<file path="src/rtl/a2d_resp.sv">
// rtl/a2d_resp.sv - SPI responder modelling the pipelined A2D converter channel
// Define A2D_RESP_ERR_EN to add the saturating abort counter output abrt_cnt.
module a2d_resp (
   input  logic        clk,
   input  logic        rst_n,
   input  logic        SS_n,
   input  logic        SCLK,
   input  logic        MOSI,
   input  logic [95:0] ch_data,
   output logic        MISO,
   output logic        frm_done,
   output logic [2:0]  cur_chnl
`ifdef A2D_RESP_ERR_EN
   ,
   output logic [7:0]  abrt_cnt
`endif
);

   typedef enum logic {IDLE = 1'b0, SHIFT = 1'b1} state_t;

   state_t      state;
   state_t      state_nxt;
   logic [2:0]  ss_sync;
   logic [2:0]  sclk_sync;
   logic [2:0]  mosi_sync;
   logic        ss_fall;
   logic        ss_rise;
   logic        sclk_rise;
   logic        sclk_fall;
   logic        mosi_bit;
   logic        start_frm;
   logic        end_ok;
   logic        end_abort;
   logic [4:0]  bit_cnt;
   logic [15:0] cmd_shft;
   logic [15:0] resp_shft;
   logic [11:0] snap;

   // Synchronizers are deliberately left out of reset so that a reset taken
   // while SS_n is held low cannot fabricate a falling edge afterwards.
   always_ff @(posedge clk) begin
      ss_sync   <= {ss_sync[1:0], SS_n};
      sclk_sync <= {sclk_sync[1:0], SCLK};
      mosi_sync <= {mosi_sync[1:0], MOSI};
   end

   assign ss_fall   =  ss_sync[2]   & ~ss_sync[1];
   assign ss_rise   = ~ss_sync[2]   &  ss_sync[1];
   assign sclk_rise = ~sclk_sync[2] &  sclk_sync[1];
   assign sclk_fall =  sclk_sync[2] & ~sclk_sync[1];
   assign mosi_bit  =  mosi_sync[2];

   assign snap = ch_data[{4'd0, cur_chnl} * 7'd12 +: 12];

   // A fall whose matching rise is already in the first stage is a glitch.
   always_comb begin
      state_nxt = state;
      start_frm = 1'b0;
      end_ok    = 1'b0;
      end_abort = 1'b0;
      case (state)
         IDLE: begin
            if (ss_fall && !ss_sync[0]) begin
               start_frm = 1'b1;
               state_nxt = SHIFT;
            end
         end
         SHIFT: begin
            if (ss_rise) begin
               state_nxt = IDLE;
               if (bit_cnt == 5'd16) begin
                  end_ok = 1'b1;
               end else begin
                  end_abort = 1'b1;
               end
            end
         end
         default: state_nxt = IDLE;
      endcase
   end

   always_ff @(posedge clk) begin
      if (!rst_n) begin
         state     <= IDLE;
         frm_done  <= 1'b0;
         cur_chnl  <= 3'b000;
         bit_cnt   <= 5'd0;
         cmd_shft  <= 16'h0000;
         resp_shft <= 16'h0000;
      end else begin
         state    <= state_nxt;
         frm_done <= end_ok;
         if (start_frm) begin
            resp_shft <= {4'b0000, snap};
            cmd_shft  <= 16'h0000;
            bit_cnt   <= 5'd0;
         end else if (end_ok || end_abort) begin
            cmd_shft <= 16'h0000;
         end else if (state == SHIFT) begin
            if (sclk_rise) begin
               cmd_shft <= {cmd_shft[14:0], mosi_bit};
               // Saturate at 17 so an over-clocked frame still reads as an abort.
               if (bit_cnt != 5'd17) begin
                  bit_cnt <= bit_cnt + 5'd1;
               end
            end
            if (sclk_fall) begin
               resp_shft <= {resp_shft[14:0], 1'b0};
            end
         end
         if (end_ok) begin
            cur_chnl <= cmd_shft[13:11];
         end
      end
   end

`ifdef A2D_RESP_ERR_EN
   always_ff @(posedge clk) begin
      if (!rst_n) begin
         abrt_cnt <= 8'h00;
      end else if (end_abort && (abrt_cnt != 8'hFF)) begin
         abrt_cnt <= abrt_cnt + 8'h01;
      end
   end
`endif

   assign MISO = (state == SHIFT) ? resp_shft[15] : 1'b0;

endmodule

</file>
<file path="config.mk">
export PLATFORM = ihp-sg13g2
export DESIGN_NAME = a2d_resp
export DESIGN_NICKNAME = d
export VERILOG_FILES = /design/src/rtl/a2d_resp.sv
export SDC_FILE = /design/constraint.sdc
export NUM_CORES = 1
export LEC_CHECK = 0
export BUFFER_PORTS_ARGS = -buffer_cell sg13g2_buf_2
export CORE_ASPECT_RATIO = 1.5
export CORE_UTILIZATION = 50
export CTS_CLUSTER_DIAMETER = 30
export DETAILED_ROUTE_END_ITERATION = 12
export HOLD_SLACK_MARGIN = 0.12
export PLACE_DENSITY_LB_ADDON = 0.25
export SLEW_MARGIN = 25
export SYNTH_ARGS = -nofsm -noshare
export SYNTH_HDL_FRONTEND = slang
export SYNTH_SLANG_ARGS = --single-unit
</file>
<file path="constraint.sdc">
create_clock -name clk -period 1.3 [get_ports clk]
set_input_delay 0.065 -clock clk [delete_from_list [all_inputs] [get_ports clk]]
set_output_delay 0.065 -clock clk [all_outputs]
set_load 0.01 [all_outputs]
</file>
==> reports/summary.txt, run 1 <==
clk buf depth = 2
clock sink total = 49
number of top-level pins = 106
CP max FO = 8
Worst Skew = 5.17 ps
H-tree levels = 3
Critical Setup Path Class = flip-flop to flip-flop
total grt overflow = 0
Max-slew headroom = 89.2%
CP Capture Type = flip-flop
core area = 10700 sq um
routed wire length = 12700 um
Power Dens Cells = 407 nW/um^2
fmax = 862 MHz
Routed wire per std cell = 22.0 um
later-pin clock latency in the skew report = 230 ps
pin count of the biggest net entering global routing = 9
max_cap viols = 0
placed cell count = 560
YS warnings = 1
vias per inst = 5.45
Routability Congestion = 0.456
setup_tns = 0 ps
Die X = 121 um
initial antenna violation count = 0
via count = 3159
hpwl dp = 10800 um
vias in the first global route = 3107
die area = 20000 sq um
DRT Pass-1 Iters = 4
post-route cell area = 7240 sq um
DRT antenna net count = 0
Hold Fails Final Rpt = 0
FF+latch count, synth = 49
count of cell types in the netlist = 29
Syn Inst Count = 395
Layout Nets = 676
antenna cells = 0
Rows = 33
Starting Density = 52.3%
Slew @ Worst Pin = 271 ps
r2r worst-path depth = 5
worst min path class = input pin to flip-flop
Die H = 165 um
Area Overhead vs Synth = 29.1%
Placed Area = 7010 sq um
post-cts resize count = 0
Root Buffer = buf_4
Global Route Usage Sum = 8.99%
First DRT Iteration DRCs = 219
Max IR drop VDD = 3.94 mV
max-fanout violation count = 0
Num CTS Buffers = 9
Hold Path Stages = 5
# DRC = 0
Leak = 243 nW
flop2flop setup slack = 140 ps
share of cells above drive strength 1 = 22.1%
Netlist Area Pre-Place = 5610 sq um
final core utilization = 67.6%
Final Max Tran Viols = 0
syn_area_per_cell = 14.2 sq um
final setup fails = 0
PortBufs = 105
CP required = 1390 ps
global-route wire length before repair = 20000 um
CP Launch Type = flip-flop
Post-CTS Setup Bufs = 0
fin cells = 580
TAP cells = 0
Worst-path clk slew = 50 ps
critical path data arrival time = 1250 ps
status = finished clean
post-layout minimum cycle time = 1160 ps
period utilization = 89.3%
RSZ-0062 raised after global routing = no
sequential element share of the synthesized area = 42.8%
CTS tree = done
-- timing repair --
| action | in CTS | in global routing |
|---|---|---|
| endpoints found under the hold margin | 11 | 0 |
| hold buffers | 4 | 0 |
| endpoints found under the setup margin | 0 | 0 |
-- synthesized netlist by cell type --
library cell	count	area (sq um)
a21o_1	1	12.7
a21oi_1	19	172
a221oi_1	11	160
a22oi_1	11	119
and2_1	11	99.8
buf_1	12	87.1
buf_2	11	99.8
buf_4	4	58.1
buf_8	1	23.6
dfrbpq_1	49	2400
inv_1	15	81.6
inv_2	1	7.26
mux2_1	8	145
mux4_1	2	76.2
nand2_1	90	653
nand2b_1	52	472
nand3_1	56	508
nand3b_1	2	25.4
nand4_1	11	120
nor2_1	8	58.1
nor2b_1	5	45.4
nor2b_2	1	12.7
nor3_2	1	16.3
nor4_1	2	21.8
nor4_2	2	43.5
o21ai_1	4	36.3
or2_1	2	18.1
tiehi	1	7.26
xnor2_1	2	29.0
-- area by class of cell --
type                            count  area [sq um]
Timing Repair Buffer              149          1380
Clock buffer                        9           131
Multi-Input combinational cell    301          2840
Sequential cell                    49          2400
Inverter                           16          88.9
Fill cell                         601          3480
Tie cell                           49           356
Clock inverter                      7          38.1
-- power by group --
| group | switching [W] | total, W | internal, W |
|---|---|---|---|
| Sequential | 0.0000113 | 0.00207 | 0.00206 |
| Combinational | 0.000127 | 0.000265 | 0.000138 |
| Clock | 0.000336 | 0.000607 | 0.000271 |
| Total | 0.000475 | 0.00295 | 0.00247 |
-- path summary, 6_finish.rpt --
path | end | start
setup / recovery | resp_shft[11]$_SDFFE_PN0P_ | state$_SDFF_PN0_
setup reg to reg | resp_shft[11]$_SDFFE_PN0P_ | state$_SDFF_PN0_
hold / removal | resp_shft[6]$_SDFFE_PN0P_ | ch_data[66]
hold reg to reg | sclk_sync[1]$_DFF_P_ | sclk_sync[0]$_DFF_P_
-- flip-flops by register name, summed over array words and instances (netlist names) --
| name | cells |
|---|---|
| bit_cnt | 5 |
| cmd_shft | 14 |
| cur_chnl | 3 |
| frm_done | 1 |
| mosi_sync | 3 |
| resp_shft | 16 |
| sclk_sync | 3 |
| ss_sync | 3 |
| state | 1 |
-- worst max-delay path, cell delays in order (launching register included) --
cell and delay (ps):
dfrbpq_1 260, buf_1 170, nand3_1 110, and2_1 170
buf_2 140, a221oi_1 160
-- cells by family after synthesis --
logic type                synth area share [%]
buffers and inverters                     6.37
DFF                                       42.8
muxes                                     3.95
AOI/OAI and AO/OA                         8.92
xor gates and xnor gates                 0.518
and+or+nand+nor                           37.3
other                                    0.129
-- metal layers --
metal	track usage, %	up-vias	wire (um)
Metal1	-	1696	-
Metal2	25.8	1351	7170
Metal3	10.7	110	4410
Metal4	1.23	2	1150
Metal5	0	-	12
-- layout by cell type, fill, tap and decap left out, types with 19 or more instances in the layout --
master      n
tiehi      49
buf_2     110
nand2b_1   52
buf_1      31
inv_1      22
nand2_1    90
nand3_1    56
dfrbpq_1   49
a21oi_1    19
-- metrics by stage --
step | hold slack [ps] | setup WS [ps] | total power [W]
5_1_grt | 141 | 38.8 | 0.00304
6_report | 158 | 139 | 0.00295
4_1_cts | 144 | 149 | 0.00296
3_5_place_dp | 158 | 164 | 0.00236
3_3_place_gp | 156 | 181 | 0.00235
2_1_floorplan | 97.2 | 372 | 0.00222
Note: power is estimated with default switching activity, not from simulation.
==> run 2: changes to the inputs <==
==> constraint.sdc (replaced) <==
create_clock -name clk -period 1.1 [get_ports clk]
set_input_delay 0.055 -clock clk [delete_from_list [all_inputs] [get_ports clk]]
set_output_delay 0.055 -clock clk [all_outputs]
set_load 0.01 [all_outputs]
==> reports/summary.txt, run 2 (synthesis results as in run 1) <==
placed cell count = 570
global-route wire length before repair = 20500 um
core area = 10700 sq um
pin count of the biggest net entering global routing = 9
final setup fails = 0
worst hold slack = 135 ps
Slew @ Worst Pin = 265 ps
Max IR drop VDD = 5.14 mV
TAP cells = 0
later-pin clock latency in the skew report = 230 ps
total grt overflow = 0
Die H = 165 um
Max-slew headroom = 89.5%
via count = 3223
DRT antenna net count = 0
period utilization = 98.1%
vias in the first global route = 3114
DRT Pass-1 Iters = 4
Layout Nets = 690
Routability Congestion = 0.463
Placed Area = 7140 sq um
final core utilization = 69.3%
Fillers = 603
CP required = 1190 ps
share of cells above drive strength 1 = 23.6%
Worst Skew = 10.2 ps
initial antenna violation count = 0
Worst path max stage delay = 360 ps
r2r endpoint = resp_shft[11]$_SDFFE_PN0P_
Root Buffer = buf_4
Area Overhead vs Synth = 32.5%
H-tree levels = 3
top flop regs = resp_shft: 16 flops, cmd_shft: 14 flops, bit_cnt: 5 flops
Worst Hold End = resp_shft[9]$_SDFFE_PN0P_
Global Route Usage Sum = 9.17%
Rows = 33
commonest cells after routing, fill and taps aside = 111 x buf_2, 90 x nand2_1, 56 x nand3_1, 52 x nand2b_1, 49 x tiehi
Routed wire per std cell = 22.4 um
clock sink total = 49
Power Dens Cells = 472 nW/um^2
max-fanout violation count = 0
cell family with most CP delay = buffers and inverters
antenna cells = 0
RSZ-0062 raised after global routing = yes
Num CTS Buffers = 9
Hold Fails Final Rpt = 0
r2r worst-path depth = 6
fmax = 926 MHz
post-layout minimum cycle time = 1080 ps
hpwl dp = 11200 um
worst min-delay path startpoint = ch_data[21]
die area = 20000 sq um
# DRC = 0
Leak = 234 nW
CP Capture Type = flip-flop
worst slack, placed = -20.5 ps
Top reg by flops = resp_shft
CP Launch Type = input pin
number of top-level pins = 106
Worst-path clk slew = 50 ps
commonest non-fill, non-tap cell in the layout = buf_2
Worst Setup Slack, final = 20.6 ps
R2R Path Start = ss_sync[2]$_DFF_P_
clk buf depth = 2
max reg flops = 16
Die X = 121 um
Critical Setup Path Class = input pin to flip-flop
status = finished clean
Starting Density = 52.3%
critical path data arrival time = 1170 ps
post-route cell area = 7430 sq um
worst min path class = input pin to flip-flop
crit path max-delay cell type = dlygate4sd3_1
fin cells = 594
Final Max Tran Viols = 0
Critical path buffers and inverters = 5
First DRT Iteration DRCs = 244
CP max FO = 7
vias per inst = 5.43
CTS tree = done
routed wire length = 13300 um
max_cap viols = 0
flop2flop setup slack = 40 ps
crit path cell chain = dlygate4sd3_1, buf_2, inv_2, a21oi_2, buf_8, buf_1, nand2_1, a221oi_1
PortBufs = 105
Hold Path Stages = 5
## run 2: changes by cell type in the layout (fill, tap and decap cells not counted), sizes merged
cell,previous run,this run
buf,154,168
## run 2: cell type report
type / instances / area (sq um) / area share [%]
tie: 49 / 356 / 4.79
clock inverter: 7 / 38.1 / 0.513
inverter: 16 / 88.9 / 1.20
multi-input combinational: 301 / 2860 / 38.5
timing repair buffer: 163 / 1560 / 20.9
clock buffer: 9 / 131 / 1.76
sequential: 49 / 2400 / 32.3
## run 2: per-layer routing
| layer | wire [um] | global-route usage [%] | vias to the layer above |
|---|---|---|---|
| Metal5 | 0 | 0 | - |
| Metal4 | 887 | 0.604 | 0 |
| Metal3 | 4480 | 10.8 | 107 |
| Metal2 | 7920 | 27.1 | 1391 |
| Metal1 | - | - | 1725 |
## run 2: worst max path at each step
stage / from / cells past startpoint / slack (ps) / endpoint
6_report: rst_n / 8 / 20 / resp_shft[11]$_SDFFE_PN0P_
3_3_place_gp: state$_SDFF_PN0_ / 6 / 40 / resp_shft[1]$_SDFFE_PN0P_
4_1_cts: cur_chnl[2]$_SDFFE_PN0P_ / 6 / 10 / resp_shft[1]$_SDFFE_PN0P_
2_1_floorplan: cur_chnl[2]$_SDFFE_PN0P_ / 5 / 170 / resp_shft[0]$_SDFFE_PN0P_
5_1_grt: ss_sync[2]$_DFF_P_ / 6 / -60 / resp_shft[11]$_SDFFE_PN0P_
3_5_place_dp: state$_SDFF_PN0_ / 6 / -20 / resp_shft[1]$_SDFFE_PN0P_
## run 2: report_power, final
part           internal (W)  switching, W
Combinational      0.000176      0.000157
Clock              0.000321      0.000406
Sequential          0.00244     0.0000148
Total               0.00293      0.000578
## run 2: timing repair
action,in CTS,in global routing
endpoints found under the setup margin,6,22
setup buffers,0,4
pin swaps,0,4
resized for setup,3,7
hold endpoints to repair,11,0
hold buffers,4,0
## run 2: worst reg2reg max path: stages (launching register included)
cell      delay (ps)
dfrbpq_1         230
nor2b_2          110
a21oi_2          140
buf_8            120
buf_1            110
nand2_1           80
a221oi_1         140
## run 2: metrics by stage
stage	total power [W]	TNS, ps
after floorplan	0.00262	0
after global placement	0.00278	0
after detailed placement	0.00280	-45.8
after CTS	0.00352	0
after global routing	0.00363	-69.2
final	0.00351	0
==> run 3: changes to the inputs <==
--- a/config.mk
+++ b/config.mk
@@ -8,6 +8,7 @@
 export BUFFER_PORTS_ARGS = -buffer_cell sg13g2_buf_2
 export CORE_ASPECT_RATIO = 1.5
 export CORE_UTILIZATION = 50
+export CTS_BUF_LIST = sg13g2_buf_2
 export CTS_CLUSTER_DIAMETER = 30
 export DETAILED_ROUTE_END_ITERATION = 12
 export HOLD_SLACK_MARGIN = 0.12
==> reports/summary.txt, run 3 (synthesis results as in run 1) <==
Area Overhead vs Synth = 40.2%
crit path cell chain = dlygate4sd3_1, buf_2, inv_2, a21oi_2, buf_8, buf_1, nand2_1, a221oi_1
Critical Setup Path Class = input pin to flip-flop
critical path data arrival time = 1170 ps
placed cell count = 570
# DRC = 0
max_cap viols = 0
PortBufs = 105
Final Max Tran Viols = 0
Hold Path Stages = 5
core area = 10700 sq um
Critical path buffers and inverters = 5
max-fanout violation count = 0
Worst path max stage delay = 360 ps
top flop regs = resp_shft: 16 flops, cmd_shft: 14 flops, bit_cnt: 5 flops
later-pin clock latency in the skew report = 260 ps
status = finished clean
antenna cells = 0
final core utilization = 73.4%
r2r worst-path depth = 6
Starting Density = 52.3%
worst min path class = input pin to flip-flop
period utilization = 95.6%
Top reg by flops = resp_shft
TAP cells = 0
Root Buffer = buf_2
H-tree levels = 3
routed wl Metal3 = 4740 um
fmax = 951 MHz
total grt overflow = 0
clk buf depth = 2
commonest cells after routing, fill and taps aside = 119 x buf_2, 90 x nand2_1, 56 x nand3_1, 52 x nand2b_1, 49 x tiehi
clock sink total = 49
vias per inst = 5.52
CTS tree = done
Worst Skew = 19.7 ps
Max IR drop VDD = 7.22 mV
final setup fails = 0
pin count of the biggest net entering global routing = 9
via count = 3445
global-route wire length before repair = 21700 um
hpwl dp = 11200 um
initial antenna violation count = 0
Crit path depth = 8
CP max FO = 7
number of top-level pins = 106
Routed wire per std cell = 23.1 um
crit path max-delay cell type = dlygate4sd3_1
cell family with most CP delay = buffers and inverters
Slew @ Worst Pin = 277 ps
Global Route Usage Sum = 9.74%
CP Capture Type = flip-flop
share of cells above drive strength 1 = 22.6%
Num CTS Buffers = 9
Fillers = 533
Metal4 wire len = 1120 um
Layout Nets = 720
commonest non-fill, non-tap cell in the layout = buf_2
DRT antenna net count = 0
vias in the first global route = 3255
WL Metal2 = 8550 um
max reg flops = 16
Leak = 223 nW
Hold Fails Final Rpt = 0
Power Dens Cells = 433 nW/um^2
First DRT Iteration DRCs = 264
Routability Congestion = 0.463
routed wire length = 14400 um
Max-slew headroom = 89.0%
Die H = 165 um
Die X = 121 um
Worst-path clk slew = 90 ps
post-route cell area = 7860 sq um
CP Launch Type = input pin
CP required = 1220 ps
post-layout minimum cycle time = 1050 ps
Placed Area = 7140 sq um
fin cells = 624
DRT Pass-1 Iters = 4
die area = 20000 sq um
Rows = 33
[run 3: cell count changes in the layout (fill, tap and decap cells not counted), sizes merged]
cell / previous run / this run
buf: 168 / 170
dlygate4sd3: 4 / 32
[run 3: final timing paths]
path,from,end,slack (ps)
worst max-delay path,rst_n,resp_shft[11]$_SDFFE_PN0P_,50
worst min-delay path,ch_data[23],resp_shft[11]$_SDFFE_PN0P_,130
worst max register to register,cur_chnl[2]$_SDFFE_PN0P_,resp_shft[3]$_SDFFE_PN0P_,60
worst min register to register,mosi_sync[1]$_DFF_P_,mosi_sync[2]$_DFF_P_,210
[run 3: tightest hold or removal path, cell delays in order]
cell	delay (ps)
buf_2	60
nand2b_1	40
nand3_1	70
nand3_1	60
a221oi_1	80
[run 3: metrics by stage]
step | TNS [ps] | hold WS, ps | power (W) | setup WS (ps)
after floorplan | 0 | 87.2 | 0.00262 | 172
after global placement | 0 | 146 | 0.00278 | 39.6
after detailed placement | -45.8 | 148 | 0.00280 | -20.5
after CTS | 0 | 120 | 0.00340 | 4.18
after global routing | -28.7 | 120 | 0.00352 | -28.7
final | 0 | 131 | 0.00341 | 48.9
[run 3: layout make-up]
cell class	count	area, sq um	share of cell area (%)
inverter	16	88.9	1.13
timing repair buffer	193	2040	26.0
clock inverter	7	38.1	0.485
tie	49	356	4.52
multi-input combinational	301	2850	36.2
clock buffer	9	81.6	1.04
sequential	49	2410	30.6
[run 3: routing by layer]
layer | track usage [%] | up-vias | part of all wire [%]
Metal1 | - | 1787 | -
Metal2 | 29.1 | 1526 | 59
Metal3 | 11.0 | 129 | 33
Metal4 | 0.882 | 3 | 7.7
Metal5 | 0 | - | 0.15
[run 3: power by group]
part	internal [W]	switching [W]
sequential	0.00242	0.0000141
combinational	0.000231	0.000174
clock	0.000182	0.000388
total	0.00283	0.000576
[run 3: repair_timing]
action,CTS,global route
pin swaps,1,5
setup endpoints to repair,13,17
hold buffers,28,4
setup buffers,2,5
resized for setup,3,9
hold endpoints to repair,20,3
